**src/rtl/mem_access_unit.sv**
```systemverilog
// Memory-stage load/store unit: turns the registered EX/MEM access into a valid/ready
// data-memory request, lane-aligns store data, extends load data and stalls EX/MEM meanwhile.
module mem_access_unit #(
   parameter int TIMEOUT = 255
) (
   input  logic        clk,
   input  logic        reset,
   input  logic        mem_read_m,
   input  logic        mem_write_m,
   input  logic [2:0]  func3_m,
   input  logic [63:0] addr_m,
   input  logic [63:0] wdata_m,
   output logic        dmem_req_valid,
   input  logic        dmem_req_ready,
   output logic        dmem_we,
   output logic [63:0] dmem_addr,
   output logic [63:0] dmem_wdata,
   output logic [7:0]  dmem_wstrb,
   input  logic        dmem_rsp_valid,
   input  logic [63:0] dmem_rdata,
   output logic        stall_m,
   output logic [63:0] load_data_m,
   output logic        misalign_m,
   output logic        bus_err_m
);
   localparam logic [1:0] S_IDLE = 2'd0;
   localparam logic [1:0] S_REQ  = 2'd1;
   localparam logic [1:0] S_WAIT = 2'd2;
   localparam logic [1:0] S_DONE = 2'd3;

   localparam int          CW      = (TIMEOUT < 2) ? 1 : $clog2(TIMEOUT + 1);
   localparam logic [CW:0] CNT_ONE = (CW + 1)'(1);
   localparam logic [CW:0] CNT_LIM = (CW + 1)'(TIMEOUT);

   logic [1:0]    state_q, state_d;
   logic [CW-1:0] cnt_q, cnt_d;
   logic [2:0]    func3_q, func3_d;
   logic [2:0]    off_q, off_d;
   logic          we_q, we_d;
   logic [63:0]   addr_q, addr_d;
   logic [63:0]   wdata_q, wdata_d;
   logic [7:0]    wstrb_q, wstrb_d;
   logic [63:0]   load_data_q, load_data_d;
   logic          misalign_q, misalign_d;
   logic          bus_err_q, bus_err_d;

   logic          access, illegal, misaligned, legal;
   logic [7:0]    size_mask;
   logic [63:0]   shifted, load_ext;
   logic          sign_fill;
   logic [CW:0]   cnt_next;
   logic          timeout_hit;

   // Access classification; a simultaneous read and write is treated as a store.
   always_comb begin
      access  = mem_read_m | mem_write_m;
      illegal = mem_write_m ? func3_m[2] : (func3_m == 3'b111);
      case (func3_m[1:0])
         2'd0: begin size_mask = 8'h01; misaligned = 1'b0;           end
         2'd1: begin size_mask = 8'h03; misaligned = addr_m[0];      end
         2'd2: begin size_mask = 8'h0F; misaligned = |addr_m[1:0];   end
         default: begin size_mask = 8'hFF; misaligned = |addr_m[2:0]; end
      endcase
      legal = access & ~illegal & ~misaligned;
   end

   always_comb begin
      shifted   = dmem_rdata >> {off_q, 3'b000};
      sign_fill = ~func3_q[2];
      case (func3_q[1:0])
         2'd0:    load_ext = {{56{sign_fill & shifted[7]}},  shifted[7:0]};
         2'd1:    load_ext = {{48{sign_fill & shifted[15]}}, shifted[15:0]};
         2'd2:    load_ext = {{32{sign_fill & shifted[31]}}, shifted[31:0]};
         default: load_ext = shifted;
      endcase
   end

   // A handshake that lands on the last allowed cycle carries the counter one past the
   // limit, so the comparison is >= to guarantee WAIT still terminates.
   always_comb begin
      cnt_next    = {1'b0, cnt_q} + CNT_ONE;
      timeout_hit = (cnt_next >= CNT_LIM);
   end

   always_comb begin
      state_d     = state_q;
      cnt_d       = cnt_q;
      func3_d     = func3_q;
      off_d       = off_q;
      we_d        = we_q;
      addr_d      = addr_q;
      wdata_d     = wdata_q;
      wstrb_d     = wstrb_q;
      load_data_d = load_data_q;
      misalign_d  = 1'b0;
      bus_err_d   = 1'b0;
      case (state_q)
         S_IDLE: begin
            if (legal) begin
               func3_d = func3_m;
               off_d   = addr_m[2:0];
               we_d    = mem_write_m;
               addr_d  = {addr_m[63:3], 3'b000};
               wdata_d = wdata_m << {addr_m[2:0], 3'b000};
               wstrb_d = size_mask << addr_m[2:0];
               cnt_d   = '0;
               state_d = S_REQ;
            end else if (access) begin
               misalign_d = 1'b1;
            end
         end
         S_REQ: begin
            cnt_d = cnt_next[CW-1:0];
            if (dmem_req_ready) begin
               state_d = we_q ? S_DONE : S_WAIT;
            end else if (timeout_hit) begin
               bus_err_d   = 1'b1;
               load_data_d = '0;
               state_d     = S_DONE;
            end
         end
         S_WAIT: begin
            cnt_d = cnt_next[CW-1:0];
            if (dmem_rsp_valid) begin
               load_data_d = load_ext;
               state_d     = S_DONE;
            end else if (timeout_hit) begin
               bus_err_d   = 1'b1;
               load_data_d = '0;
               state_d     = S_DONE;
            end
         end
         default: state_d = S_IDLE;
      endcase
   end

   always_ff @(posedge clk or posedge reset) begin
      if (reset) begin
         state_q     <= S_IDLE;
         cnt_q       <= '0;
         func3_q     <= '0;
         off_q       <= '0;
         we_q        <= 1'b0;
         addr_q      <= '0;
         wdata_q     <= '0;
         wstrb_q     <= '0;
         load_data_q <= '0;
         misalign_q  <= 1'b0;
         bus_err_q   <= 1'b0;
      end else begin
         state_q     <= state_d;
         cnt_q       <= cnt_d;
         func3_q     <= func3_d;
         off_q       <= off_d;
         we_q        <= we_d;
         addr_q      <= addr_d;
         wdata_q     <= wdata_d;
         wstrb_q     <= wstrb_d;
         load_data_q <= load_data_d;
         misalign_q  <= misalign_d;
         bus_err_q   <= bus_err_d;
      end
   end

   // The pipeline stall must also be low while reset is held, even if an access is presented.
   assign stall_m        = ~reset & ((state_q == S_REQ) | (state_q == S_WAIT) |
                                     ((state_q == S_IDLE) & legal));
   assign dmem_req_valid = (state_q == S_REQ);
   assign dmem_we        = we_q;
   assign dmem_addr      = addr_q;
   assign dmem_wdata     = wdata_q;
   assign dmem_wstrb     = wstrb_q;
   assign load_data_m    = load_data_q;
   assign misalign_m     = misalign_q;
   assign bus_err_m      = bus_err_q;
endmodule

```
**config.mk**
```make
export PLATFORM = ihp-sg13g2
export DESIGN_NAME = mem_access_unit
export DESIGN_NICKNAME = d
export VERILOG_FILES = /design/src/rtl/mem_access_unit.sv
export SDC_FILE = /design/constraint.sdc
export NUM_CORES = 1
export LEC_CHECK = 0
export ABC_AREA = 1
export BUFFER_PORTS_ARGS = -buffer_cell sg13g2_buf_1
export CORE_MARGIN = 25
export CORE_UTILIZATION = 30
export CTS_BUF_LIST = sg13g2_buf_16
export DETAILED_ROUTE_END_ITERATION = 8
export GPL_TIMING_DRIVEN = 0
export MAX_ROUTING_LAYER = Metal4
export SLEW_MARGIN = 20
export SYNTH_ARGS = -nofsm -noshare
export SYNTH_HDL_FRONTEND = slang
export SYNTH_SLANG_ARGS = --single-unit
```
**constraint.sdc**
```tcl
create_clock -name clk -period 9.3 [get_ports clk]
set_clock_uncertainty 0.2 [all_clocks]
set_input_delay 0.93 -clock clk [delete_from_list [all_inputs] [get_ports clk]]
set_output_delay 0.93 -clock clk [all_outputs]
set_load 0.01 [all_outputs]
```
Yosys cells after proc, flatten, opt, wreduce, memory -nomap -nowiden
Cells that the tools add are included.
- add/subtract/negate cells: 1
- shift-type cells: 3
- reduce and logical (&&, ||, !) cells: 11
- mux-type cells: 23
- magnitude comparators: 1
- eq/ne operators: 9
- bitwise operators: 14
- operator list (operator ; count):
    $mux W64 ; 3
    $pmux W64 S3 ; 1
    $pmux W64 S2 ; 1
    $shl A64 B6 Y64 ; 1
    $shr A64 B6 Y64 ; 1
    $pmux W8 S3 ; 1
    $pmux W8 S2 ; 1
    $add A8 B1 Y9 const B ; 1
    $ge A9 B8 Y1 const B ; 1
    $mux W1 ; 8
    $mux W2 ; 4
    $mux W8 ; 1
    $shl A8 B3 Y8 ; 1
    $and A1 B1 Y1 ; 7
    $eq A2 B1 Y1 const B ; 3
    $eq A2 B2 Y1 const B ; 3
    $logic_not A2 Y1 ; 3
    $pmux W2 S3 ; 1
    $reduce_and A2 Y1 ; 3
    $ne A2 B2 Y1 const B ; 2
    $not A1 Y1 ; 4
    $reduce_bool A2 Y1 ; 2
    $reduce_or A2 Y1 ; 2
    $eq A3 B3 Y1 const B ; 1
    other kinds (4) ; 6
- output and inout port bits: 205
- input bits: 201
- word-level logic and storage cells: 73
- register bits: 216

Longest topological paths before layout
Gate-level depths: netlist of the first run.
- depth after elaboration: 8
- mapped depth: 13

Least setup slack after synthesis of the first run
No wires, ideal clock.
- path type: input to output
- from: in addr_m[0]
- to: out stall_m
- arrival: 1649 ps
- required time: 8170 ps
- buffers on the path: 2
- path slack: 6521 ps
- stages: 10
- cells stage by stage: buf_4 > inv_2 > o21ai_1 > nand2_1 > and2_1 > nand2_1 > buf_4 > nand2_2 > inv_2 > nor2_1
- word-level cells in the longest chain between the ends: 7
- elaborated cells between the ends (all ways): 8
- those cells by class: 1 x mux; 5 x bitwise; 2 x reduce/logical
- ends and longest elaborated chain (item ; RTL line ; source):
    start: declaration ; 11 ; input logic [63:0] addr_m,
    $reduce_or A3 Y1 or $reduce_or A2 Y1 (tied branches) ; 62, 61 ;
    $pmux W1 S3 (*) ; 58 ; case (func3_m[1:0])
    $not A1 Y1 (*) ; 64 ; legal = access & ~illegal & ~misaligned;
    $and A1 B1 Y1 (*) ; 64 ;
    $and A1 B1 Y1 (*) ; 167 ; ((state_q == S_IDLE) & legal));
    $or A1 B1 Y1 (*) ; 166 ; assign stall_m = ~reset & ((state_q == S_REQ) | (state_q == S_WAIT) |
    $and A1 B1 Y1 (*) ; 166 ;
    end: declaration ; 21 ; output logic stall_m,
Mark *: on every way between the ends. The rest lies on a longest branch, timed or not.

Final worst setup path of the first run
- from: in addr_m[2]
- to: out stall_m
- word-level cells in the longest chain between the ends: 7
- ends and longest elaborated chain (item ; RTL line ; source):
    $reduce_or A3 Y1 ; 62 ; default: begin size_mask = 8'hFF; misaligned = |addr_m[2:0]; end
    $pmux W1 S3 ; 58 ;
    $not A1 Y1 ; 64 ;
    $and A1 B1 Y1 ; 64 ;
    $and A1 B1 Y1 ; 167 ;
    $or A1 B1 Y1 ; 166 ;
    $and A1 B1 Y1 ; 166 ;
No other way between the ends.

==> results of run 1 <==
through the flow:
| stage | setup slack (ns) | hold WS (ns) | cells | util (%) | total power [mW] |
|---|---|---|---|---|---|
| final | 5.69 | 0.0895 | 2257 | 37.7 | 4.26 |
| after global routing | 5.52 | 0.0956 | 2257 | 37.7 | 4.46 |
| after CTS | 5.63 | 0.0874 | 2257 | 37.7 | 4.25 |
| after detailed placement | 5.64 | 0.0822 | 2224 | 35.7 | 3.44 |
| after global placement | 2.71 | 0.0814 | 2063 | 34.2 | 3.37 |
| after floorplan | 4.30 | 0.0670 | 1664 | - | 2.77 |
placed cells by master (no fill, tap or decap), drive strengths merged:
cell type	Yosys	routed
a21o	14	14
a21oi	146	146
a22oi	8	8
and2	7	7
buf	129	722
dfrbpq	216	216
inv	120	120
mux2	82	82
nand2	424	424
nand2b	45	45
nand3	99	99
nand3b	2	2
nand4	34	34
nor2	92	92
nor2b	2	2
nor3	16	16
nor4	1	1
o21ai	221	221
tielo	1	3
xnor2	2	2
xor2	1	1
worst reg2reg max path: cells and delay by family, from the launching register on:
kind                   cells  stage delay [ns]
AOI/OAI and AO/OA          5             0.66
DFF                        1             0.19
buffers and inverters      7             1.05
kinds of logic (layout without fill, tap and decap cells):
group	count (synthesis)	after routing	share of synthesized area [%]
flops	216	216	45.3
buf+inv	249	842	8.30
xor+xnor	3	3	0.186
other cells	1	3	0.0310
compound gates	389	389	15.4
simple gates	722	722	24.5
mux	82	82	6.37
routing by layer:
layer | part of all wire [%] | up-vias
Metal1 | - | 6859
Metal2 | 45 | 6880
Metal3 | 49 | 782
Metal4 | 6.8 | 0
Metal5 | 0 | -
power breakdown:
group / internal, mW / total, mW / switching (mW)
Clock: 0.516 / 0.804 / 0.285
Combinational: 0.544 / 1.49 / 0.948
Sequential: 1.81 / 1.97 / 0.159
Total: 2.87 / 4.26 / 1.39
state kept, by name (all words and copies together), names as in the netlist:
name         flops
dmem_wstrb       8
func3_q          3
dmem_we          1
misalign_m       1
dmem_addr       61
state_q          2
cnt_q            8
dmem_wdata      64
off_q            3
bus_err_m        1
load_data_m     64
cell type report:
| cell class | count | share of cell area, % |
|---|---|---|
| inverter | 120 | 2.38 |
| tie | 3 | 0.0752 |
| clock buffer | 33 | 5.17 |
| buffer | 129 | 4.32 |
| multi-input combinational | 1196 | 37.5 |
| sequential | 216 | 36.6 |
| timing repair buffer | 560 | 14.0 |
synth_stat cells (all sizes together):
cell type / instances
a21oi: 146
nor2b: 2
nand3b: 2
nand2b: 45
inv: 120
o21ai: 221
nor3: 16
dfrbpq: 216
xnor2: 2
a21o: 14
a22oi: 8
xor2: 1
nand3: 99
and2: 7
mux2: 82
nor4: 1
nand4: 34
buf: 129
nor2: 92
tielo: 1
nand2: 424
how the worst max path moves through the flow:
| stage | endpoint | slack [ns] | depth (start not counted) |
|---|---|---|---|
| CTS | stall_m | 5.63 | 13 |
| floorplan | bus_err_m | 4.30 | 1 |
| global placement | dmem_wdata[44] | 2.71 | 2 |
| finish | stall_m | 5.69 | 13 |
| global route | stall_m | 5.52 | 13 |
| detailed placement | stall_m | 5.64 | 13 |
==> impl_metrics.py, run 1 <==
metrics = {
    "detailed_routing": {
        "wl_per_cell_um": 37.0,
        "detail_route.iter0.violations": 1228,
        "ant_nets": 0,
        "route.vias.total": 14500,
        "wl_metal4_mm": 5.66,
        "vias_per_cell": 6.43,
        "drt_pass1_iterations": 5,
        "drc_errors": 0,
        "routed-wl-metal3_mm": 40.6,
        "wl_metal2_mm": 37.3,
        "routed_wirelength_mm": 83.5,
    },
    "final_layout": {
        "drive_above_1_share_pct": 5.49,
        "multiInputGateArea_sq_um": 10800,
        "nFillCells": 4971,
        "register_area_sq_um": 10600,
        "antennaDiodeCount": 0,
        "nNetsFinal": 2459,
        "area_delta_synth_final_pct": 23.9,
        "design_area_sq_um": 29000,
    },
    "critical_path": {
        "reg2reg_setup_slack_ns": 7.08,
        "start_kind": "input pin",
        "timing.reg2reg.worst_path_depth": 12,
        "cp-startpoint": "addr_m[2]",
        "path_class": "input pin to output pin",
        "cp_cell_sequence": "buf_4, buf_1, inv_2, a21oi_1, nor2_1, and2_1, nand2_1, buf_4, buf_1, nand2_2, inv_2, nor2_1, buf_1",
        "cp_num_buf_inv": 7,
        "crit_top_cell": "buf_1",
        "worstReg2RegEnd": "load_data_m[21]",
        "cp_slowest_stage_delay_ns": 0.26,
        "cpMaxStageDelayCell": "buf_1",
        "end_kind": "output pin",
        "cp.required_ns": 8.17,
        "rr_startpoint": "off_q[0]",
        "crit_arrival_ns": 2.48,
        "critical_path_peak_fanout": 8,
        "critical_path.top_delay_family": "buffers and inverters",
    },
    "run_status": {
        "status": "finished, final reports clean",
    },
    "global_route": {
        "grt_util_all_layers_pct": 13.5,
        "grtUsagemetal3_pct": 16.8,
        "metal2_usage_pct": 22.3,
        "gr-total-overflow": 0,
        "busiest_layer": "Metal2",
        "grt_max_degree": 9,
        "grt_pass1_wl_mm": 118,
        "metal4_usage_pct": 0.545,
        "antenna_found_initial": 0,
        "first_global_vias": 14600,
    },
    "worst_hold_path": {
        "hold_end": "dmem_wdata[29]",
        "worstHoldPathCells": 2,
        "min-delay-start": "dmem_wdata[29]",
        "hp-class": "flip-flop to flip-flop",
    },
    "synthesis": {
        "yosys-top-cells-area": "dfrbpq_1, nand2_1, o21ai_1",
        "ys_warn_count": 1,
        "avgSynthCellArea_sq_um": 14.1,
        "synth_cells": 1662,
        "yosysSeqAreaShare_pct": 45.3,
        "yosysUniqueCellTypes": 29,
        "netlist_area_sq_um": 23400,
        "yosysTopAreaCellShare_pct": 45.3,
        "synth-seq-cells": 216,
        "synth_area_leader_cell": "dfrbpq_1",
    },
    "floorplan": {
        "die-area_sq_um": 108000,
        "rows": 73,
        "well_tap_count": 0,
        "die_h_um": 329,
        "start_util_pct": 30.4,
        "coreArea_sq_um": 76800,
        "die_x_um": 329,
        "io_pins": 406,
    },
    "sta": {
        "drv_fanout": 0,
        "finalSetupViolCount": 0,
        "fin_crit_sh_pct": 38.8,
        "slew-limit-headroom_pct": 87.4,
        "slew_violations": 0,
        "fin_setup_tns_ns": 0,
        "clock.fmax_mhz": 277,
        "grt_setup_unrepaired": "false",
        "final-hold-violation-count": 0,
        "fin_crit_ns": 3.61,
        "worstMarginPinSlew_ns": 0.315,
    },
    "cts": {
        "postCtsSetupRepairBufs": 0,
        "clockBufferDepth": 3,
        "cts-resized-gates": 0,
        "root_buffer": "buf_16",
        "cts_htree_levels": 2,
        "clk_pin_slew_worst_paths_ns": 0.02,
        "clk_latency_ns": 0.26,
        "cts.sinks": 216,
        "holdBufCountCts": 0,
        "cts_tree": "built",
        "cts_buffers": 32,
    },
    "flow_run": {
        "cap_violations": 0,
    },
    "power": {
        "power_density_nw_per_um2": 147,
        "max-vdd-ir-drop_mv": 5.38,
        "power.leakage_nw": 3130,
    },
    "placed_design": {
        "dpl.hpwl_mm": 71.3,
        "gp_congestion": 0.808,
        "place.port_buffers": 399,
        "place_area_sq_um": 27500,
    },
}
Power figures use the tool's default switching activity.
==> run 2, diff against run 1 <==
Settings changed: ABC_AREA 1 to 0.
Clock period 9.3 ns to 2.89 ns, I/O delays scaled along.
==> run 2 against run 1 <==
Hold slack lost 0.057 ns. Design area shrank 4.0%. Flip-flop and latch count is the same. Core utilization grew 1.5 points. Final cell count shrank 21%. Routed wire length shrank 9.5%. Critical path depth shrank 2. Highest routed layer unchanged.
==> impl_metrics.py, run 2 <==
metrics = {
    "worst_hold_path": {
        "hp-class": "input pin to flip-flop",
        "worstHoldPathCells": 2,
        "min-delay-start": "addr_m[7]",
    },
    "power": {
        "max-vdd-ir-drop_mv": 15.5,
        "finalPower_mw": 13.7,
        "power.leakage_nw": 2870,
        "power_density_nw_per_um2": 492,
    },
    "placed_design": {
        "placedCellCount": 1708,
        "dpl.hpwl_mm": 62.9,
        "place.port_buffers": 397,
        "place_ws_ns": 0.558,
        "place_area_sq_um": 25500,
        "gp_congestion": 0.799,
    },
    "final_layout": {
        "final_cell_mix": "buf_1, dfrbpq_1, mux2_1",
        "nNetsFinal": 1994,
        "area_delta_synth_final_pct": 28.4,
        "fin_cells": 1792,
        "final_common_cell": "buf_1",
        "drive_above_1_share_pct": 5.80,
        "antennaDiodeCount": 0,
        "design_area_sq_um": 27800,
        "nFillCells": 4405,
        "final_core_util_pct": 39.2,
    },
    "detailed_routing": {
        "highest_layer": "Metal4",
        "routed-wl-metal3_mm": 37.3,
        "drt_pass1_iterations": 5,
        "detail_route.iter0.violations": 872,
        "vias_per_cell": 6.54,
        "wl_metal4_mm": 2.96,
        "ant_nets": 0,
        "wl_per_cell_um": 42.2,
        "routed_wirelength_mm": 75.6,
        "wl_metal2_mm": 35.3,
        "route.vias.total": 11700,
        "drc_errors": 0,
    },
    "critical_path": {
        "end_kind": "flip-flop",
        "timing.reg2reg.worst_path_depth": 11,
        "path_class": "flip-flop to flip-flop",
        "cp-startpoint": "off_q[0]",
        "start_kind": "flip-flop",
        "rr_startpoint": "off_q[0]",
        "critical_path_peak_fanout": 8,
        "cp.required_ns": 2.82,
        "crit_arrival_ns": 2.28,
    },
    "synthesis": {
        "ys.flop_type": "dfrbpq_1",
        "yosysMostFrequentCell": "dfrbpq_1",
        "synth_area_leader_cell": "dfrbpq_1",
        "yosys-top-cells-count": "dfrbpq_1, mux2_1, nand2_1",
        "synth_cells": 1182,
        "yosysUniqueCellTypes": 35,
        "yosysSeqAreaShare_pct": 48.9,
        "netlist_area_sq_um": 21600,
        "yosysTopAreaCellShare_pct": 48.9,
        "yosys-top-cells-area": "dfrbpq_1, mux2_1, nand2_1",
        "ys_warn_count": 1,
        "avgSynthCellArea_sq_um": 18.3,
        "synth-seq-cells": 216,
    },
    "global_route": {
        "antenna_found_initial": 0,
        "grt_util_all_layers_pct": 13.0,
        "grt_pass1_wl_mm": 105,
        "grt_max_degree": 9,
        "gr-total-overflow": 0,
        "first_global_vias": 12200,
    },
    "sta": {
        "drv_fanout": 0,
        "setup_slack_ns": 0.544,
        "fin_crit_sh_pct": 81.2,
        "slew_violations": 0,
        "final-hold-violation-count": 0,
        "worstMarginPinSlew_ns": 0.505,
        "grt_setup_unrepaired": "false",
        "slew-limit-headroom_pct": 79.8,
        "clock.fmax_mhz": 426,
        "fin_crit_ns": 2.35,
        "finalSetupViolCount": 0,
    },
    "floorplan": {
        "io_pins": 406,
        "rows": 70,
        "die-area_sq_um": 102000,
        "start_util_pct": 30.5,
        "die_h_um": 319,
        "well_tap_count": 0,
        "coreArea_sq_um": 70900,
        "die_x_um": 319,
    },
    "cts": {
        "root_buffer": "buf_16",
        "cts_htree_levels": 2,
        "cts_buffers": 32,
        "postCtsSetupRepairBufs": 0,
        "cts.sinks": 216,
        "clk_pin_slew_worst_paths_ns": 0.03,
        "clk_latency_ns": 0.26,
        "cts_tree": "built",
        "cts-resized-gates": 0,
        "clockBufferDepth": 3,
    },
    "flow_run": {
        "cap_violations": 0,
    },
    "run_status": {
        "status": "finished, final reports clean",
    },
}
==> run 2: cell count changes after synthesis, sizes merged, moves of 25 or more <==
| cell | change |
|---|---|
| a21oi | -109 |
| inv | -83 |
| a22oi | +86 |
| nor2 | -39 |
| o21ai | -116 |
| mux2 | +101 |
| nand4 | -30 |
| buf | -25 |
| nand2 | -250 |
| nand3 | -55 |
==> run 2: kinds of logic (layout without fill, tap and decap cells) <==
group,Yosys count,in the layout,synth area share (%)
AO/OA/AOI/OAI,249,249,11.5
XOR/XNOR,1,1,0.0671
buffers and inverters,141,749,6.33
flip-flops,216,216,48.9
multiplexers,206,206,19.4
other,1,3,0.0335
AND/OR/NAND/NOR,368,368,13.8
==> run 2: final cells by class <==
cell class,count,area [sq um],share of cell area [%]
flip-flops and latches,216,10600,38.1
tie cells,3,21.8,0.0783
repair buffers,575,4640,16.7
multi-input cells,824,9690,34.9
plain buffers,104,1170,4.20
inverters,37,205,0.738
clock buffers,33,1500,5.39
==> run 2: per-layer routing <==
metal	vias to the layer above	global-route usage, %
Metal5	-	-
Metal4	0	0.162
Metal3	425	16.5
Metal2	5693	21.4
Metal1	5602	-
==> run 2: worst paths after layout <==
check / end / slack (ns)
setup / recovery: load_data_m[25] / 0.54
hold / removal: dmem_addr[7] / 0.03
setup reg to reg: load_data_m[25] / 0.54
hold reg to reg: dmem_wdata[44] / 0.08
max in group asynchronous: dmem_wdata[17] / 1.26
min in group asynchronous: load_data_m[7] / 0.45
==> run 2: timing repair <==
item / CTS / global route
hold buffers: 51 / 0
hold endpoints to repair: 51 / 0
setup endpoints to repair: 0 / 0
==> run 2: per-stage QoR <==
| step | hold slack, ns | setup TNS [ns] |
|---|---|---|
| after global routing | 0.00307 | 0 |
| after CTS | 0.000968 | 0 |
| after detailed placement | 0.0749 | 0 |
| after floorplan | 0.0709 | 0 |
| after global placement | 0.0711 | -114.16 |
| final | 0.0320 | 0 |
==> run 2: power by group <==
part / internal, mW / switching, mW / total, mW
registers: 5.95 / 0.485 / 6.43
logic: 2.07 / 2.57 / 4.64
clock network: 1.66 / 0.925 / 2.59
==> run 2: critical path: stages, from the launching register on <==
cell      delay [ns]
dfrbpq_1        0.24
buf_16          0.10
buf_1           0.18
buf_4           0.16
buf_1           0.21
buf_4           0.17
buf_1           0.33
mux2_1          0.28
nor2_1          0.07
nor3_1          0.05
o21ai_1         0.12
nand3_1         0.09
==> run 3, diff against run 2 <==
Clock period 2.89 ns to 1.91 ns, I/O delays scaled along.
==> run 3 against run 2 <==
Via count increased by 0.57%. Routed wire length is 1.4% higher. Sequential share of layout area down 0.79 points. Design area increased by 2.1%. Clock power increased by 52%. Critical endpoint is now load_data_m[61]. Largest power group unchanged.
==> impl_metrics.py, run 3 (synthesis gave the netlist of run 2 again) <==
metrics = {
    "detailed_routing": {
        "routed_wirelength_mm": 76.6,
        "vias_per_cell": 6.47,
        "drt_pass1_iterations": 5,
        "ant_nets": 0,
        "wl_metal2_mm": 35.9,
        "route.vias.total": 11800,
        "detail_route.iter0.violations": 768,
        "routed-wl-metal3_mm": 37.1,
        "highest_layer": "Metal4",
        "wl_metal4_mm": 3.64,
        "wl_per_cell_um": 42.0,
        "drc_errors": 0,
    },
    "critical_path": {
        "cp_cell_sequence": "dlygate4sd3_1, buf_1, mux2_1, mux4_1, a22oi_1, and4_1, buf_8, buf_16, buf_4, a22oi_1",
        "cp_num_buf_inv": 5,
        "cpMaxStageDelayCell": "dlygate4sd3_1",
        "cp_slowest_stage_delay_ns": 0.37,
        "crit_top_cell": "a22oi_1",
        "cp.required_ns": 1.83,
        "crit_arrival_ns": 1.77,
        "critical_path_peak_fanout": 8,
        "path_class": "input pin to flip-flop",
        "start_kind": "input pin",
        "critical_path.top_delay_family": "buffers and inverters",
        "end_kind": "flip-flop",
    },
    "power": {
        "max-vdd-ir-drop_mv": 17.2,
        "p_int_mw": 14.8,
        "finalPower_mw": 20.9,
        "switching_share_pct": 29.2,
        "power.leakage_nw": 2850,
        "power_frac_clock_pct": 18.9,
        "p_comb_share_pct": 34.4,
        "power.switching_mw": 6.09,
        "power_density_nw_per_um2": 735,
        "seq_power_share_pct": 46.7,
    },
    "floorplan": {
        "well_tap_count": 0,
        "coreArea_sq_um": 70900,
        "io_pins": 406,
        "die_h_um": 319,
        "die-area_sq_um": 102000,
        "die_x_um": 319,
        "rows": 70,
        "start_util_pct": 30.5,
    },
    "placed_design": {
        "place_ws_ns": -0.379,
        "dpl.hpwl_mm": 62.8,
        "place.port_buffers": 397,
        "gp_congestion": 0.799,
    },
    "cts": {
        "clk_latency_ns": 0.26,
        "cts.sinks": 216,
        "cts_buffers": 32,
        "cts_tree": "built",
        "cts_htree_levels": 2,
        "clk_pin_slew_worst_paths_ns": 0.03,
        "root_buffer": "buf_16",
        "clockBufferDepth": 3,
    },
    "global_route": {
        "antenna_found_initial": 0,
        "grt_util_all_layers_pct": 13.1,
        "grt_pass1_wl_mm": 107,
        "gr-total-overflow": 0,
        "grt_max_degree": 9,
        "first_global_vias": 12500,
    },
    "final_layout": {
        "drive_above_1_share_pct": 7.30,
        "final_cell_mix": "buf_1, dfrbpq_1, mux2_1",
        "final_common_cell": "buf_1",
        "area_delta_synth_final_pct": 31.1,
        "nNetsFinal": 2024,
        "nFillCells": 4345,
        "antennaDiodeCount": 0,
    },
    "sta": {
        "final-hold-violation-count": 0,
        "fin_crit_sh_pct": 96.9,
        "slew_violations": 0,
        "setup_slack_ns": 0.0588,
        "slew-limit-headroom_pct": 80.5,
        "fin_crit_ns": 1.85,
        "drv_fanout": 0,
        "worstMarginPinSlew_ns": 0.488,
        "clock.fmax_mhz": 540,
        "grt_setup_unrepaired": "false",
        "finalSetupViolCount": 0,
    },
    "worst_hold_path": {
        "hp-class": "input pin to flip-flop",
    },
    "run_status": {
        "status": "finished, final reports clean",
    },
    "flow_run": {
        "cap_violations": 0,
    },
}
## run 3: path summary, 6_finish.rpt
| path | from | end | slack [ns] | cells past startpoint |
|---|---|---|---|---|
| setup reg to reg | off_q[0] | load_data_m[12] | 0.06 | 11 |
| setup / recovery | dmem_rdata[63] | load_data_m[61] | 0.06 | 10 |
| max in group asynchronous | reset | dmem_wdata[25] | 0.32 | 7 |
| hold / removal | func3_m[0] | dmem_wstrb[7] | 0.04 | 4 |
| hold reg to reg | load_data_m[1] | load_data_m[1] | 0.08 | 2 |
| min in group asynchronous | reset | dmem_addr[50] | 0.34 | 4 |
## run 3: metal layers
metal,global-route usage (%),vias to the layer above
Metal1,-,5642
Metal2,21.5,5714
Metal3,16.4,431
Metal4,0.565,0
Metal5,-,-
## run 3: timing repair
item / 4_1_cts / 5_1_grt
hold buffers: 80 / 0
endpoints found under the hold margin: 87 / 0
pin swaps: 0 / 1
endpoints found under the setup margin: 100 / 88
gates resized for setup: 19 / 19
setup buffers: 0 / 2
## run 3: worst register-to-register path, stage delays in order, from the launching register on
cell and delay (ns):
dfrbpq_2 0.21, buf_16 0.08, buf_4 0.11, buf_4 0.11
buf_4 0.13, buf_4 0.13, buf_4 0.15, mux4_1 0.25
nand2_1 0.04, o21ai_1 0.11, a22oi_1 0.13, nand2_1 0.07
## run 3: final cells by class
type	instances	area (sq um)	area share, %
buffer	104	1170	4.13
inverter	37	210	0.741
timing repair buffer	605	5200	18.3
multi-input combinational	824	9700	34.2
tie	3	21.8	0.0767
clock buffer	33	1500	5.27
sequential	216	10600	37.3
## run 3: per-stage QoR
stage          hold slack (ns)  area, sq um  std cells  setup TNS [ns]  util, %
6_report                0.0378        28400       1822               0     40.1
5_1_grt                 0.0321        28400       1822               0     40.1
4_1_cts                0.00751        28300       1820               0     40.0
3_5_place_dp            0.0749        25500       1707          -31.82     35.9
3_3_place_gp            0.0707        24500       1581          -33.81     34.6
2_1_floorplan           0.0709        21700       1184               0        -
## run 3: power by group through the flow
stage	registers (mW)	logic, mW	clock network (mW)
finish	9.75	7.18	3.94
global route	9.90	7.72	4.14
CTS	9.74	7.07	3.97
detailed placement	9.76	6.89	0
global placement	9.73	6.61	0
floorplan	10.0	3.63	0
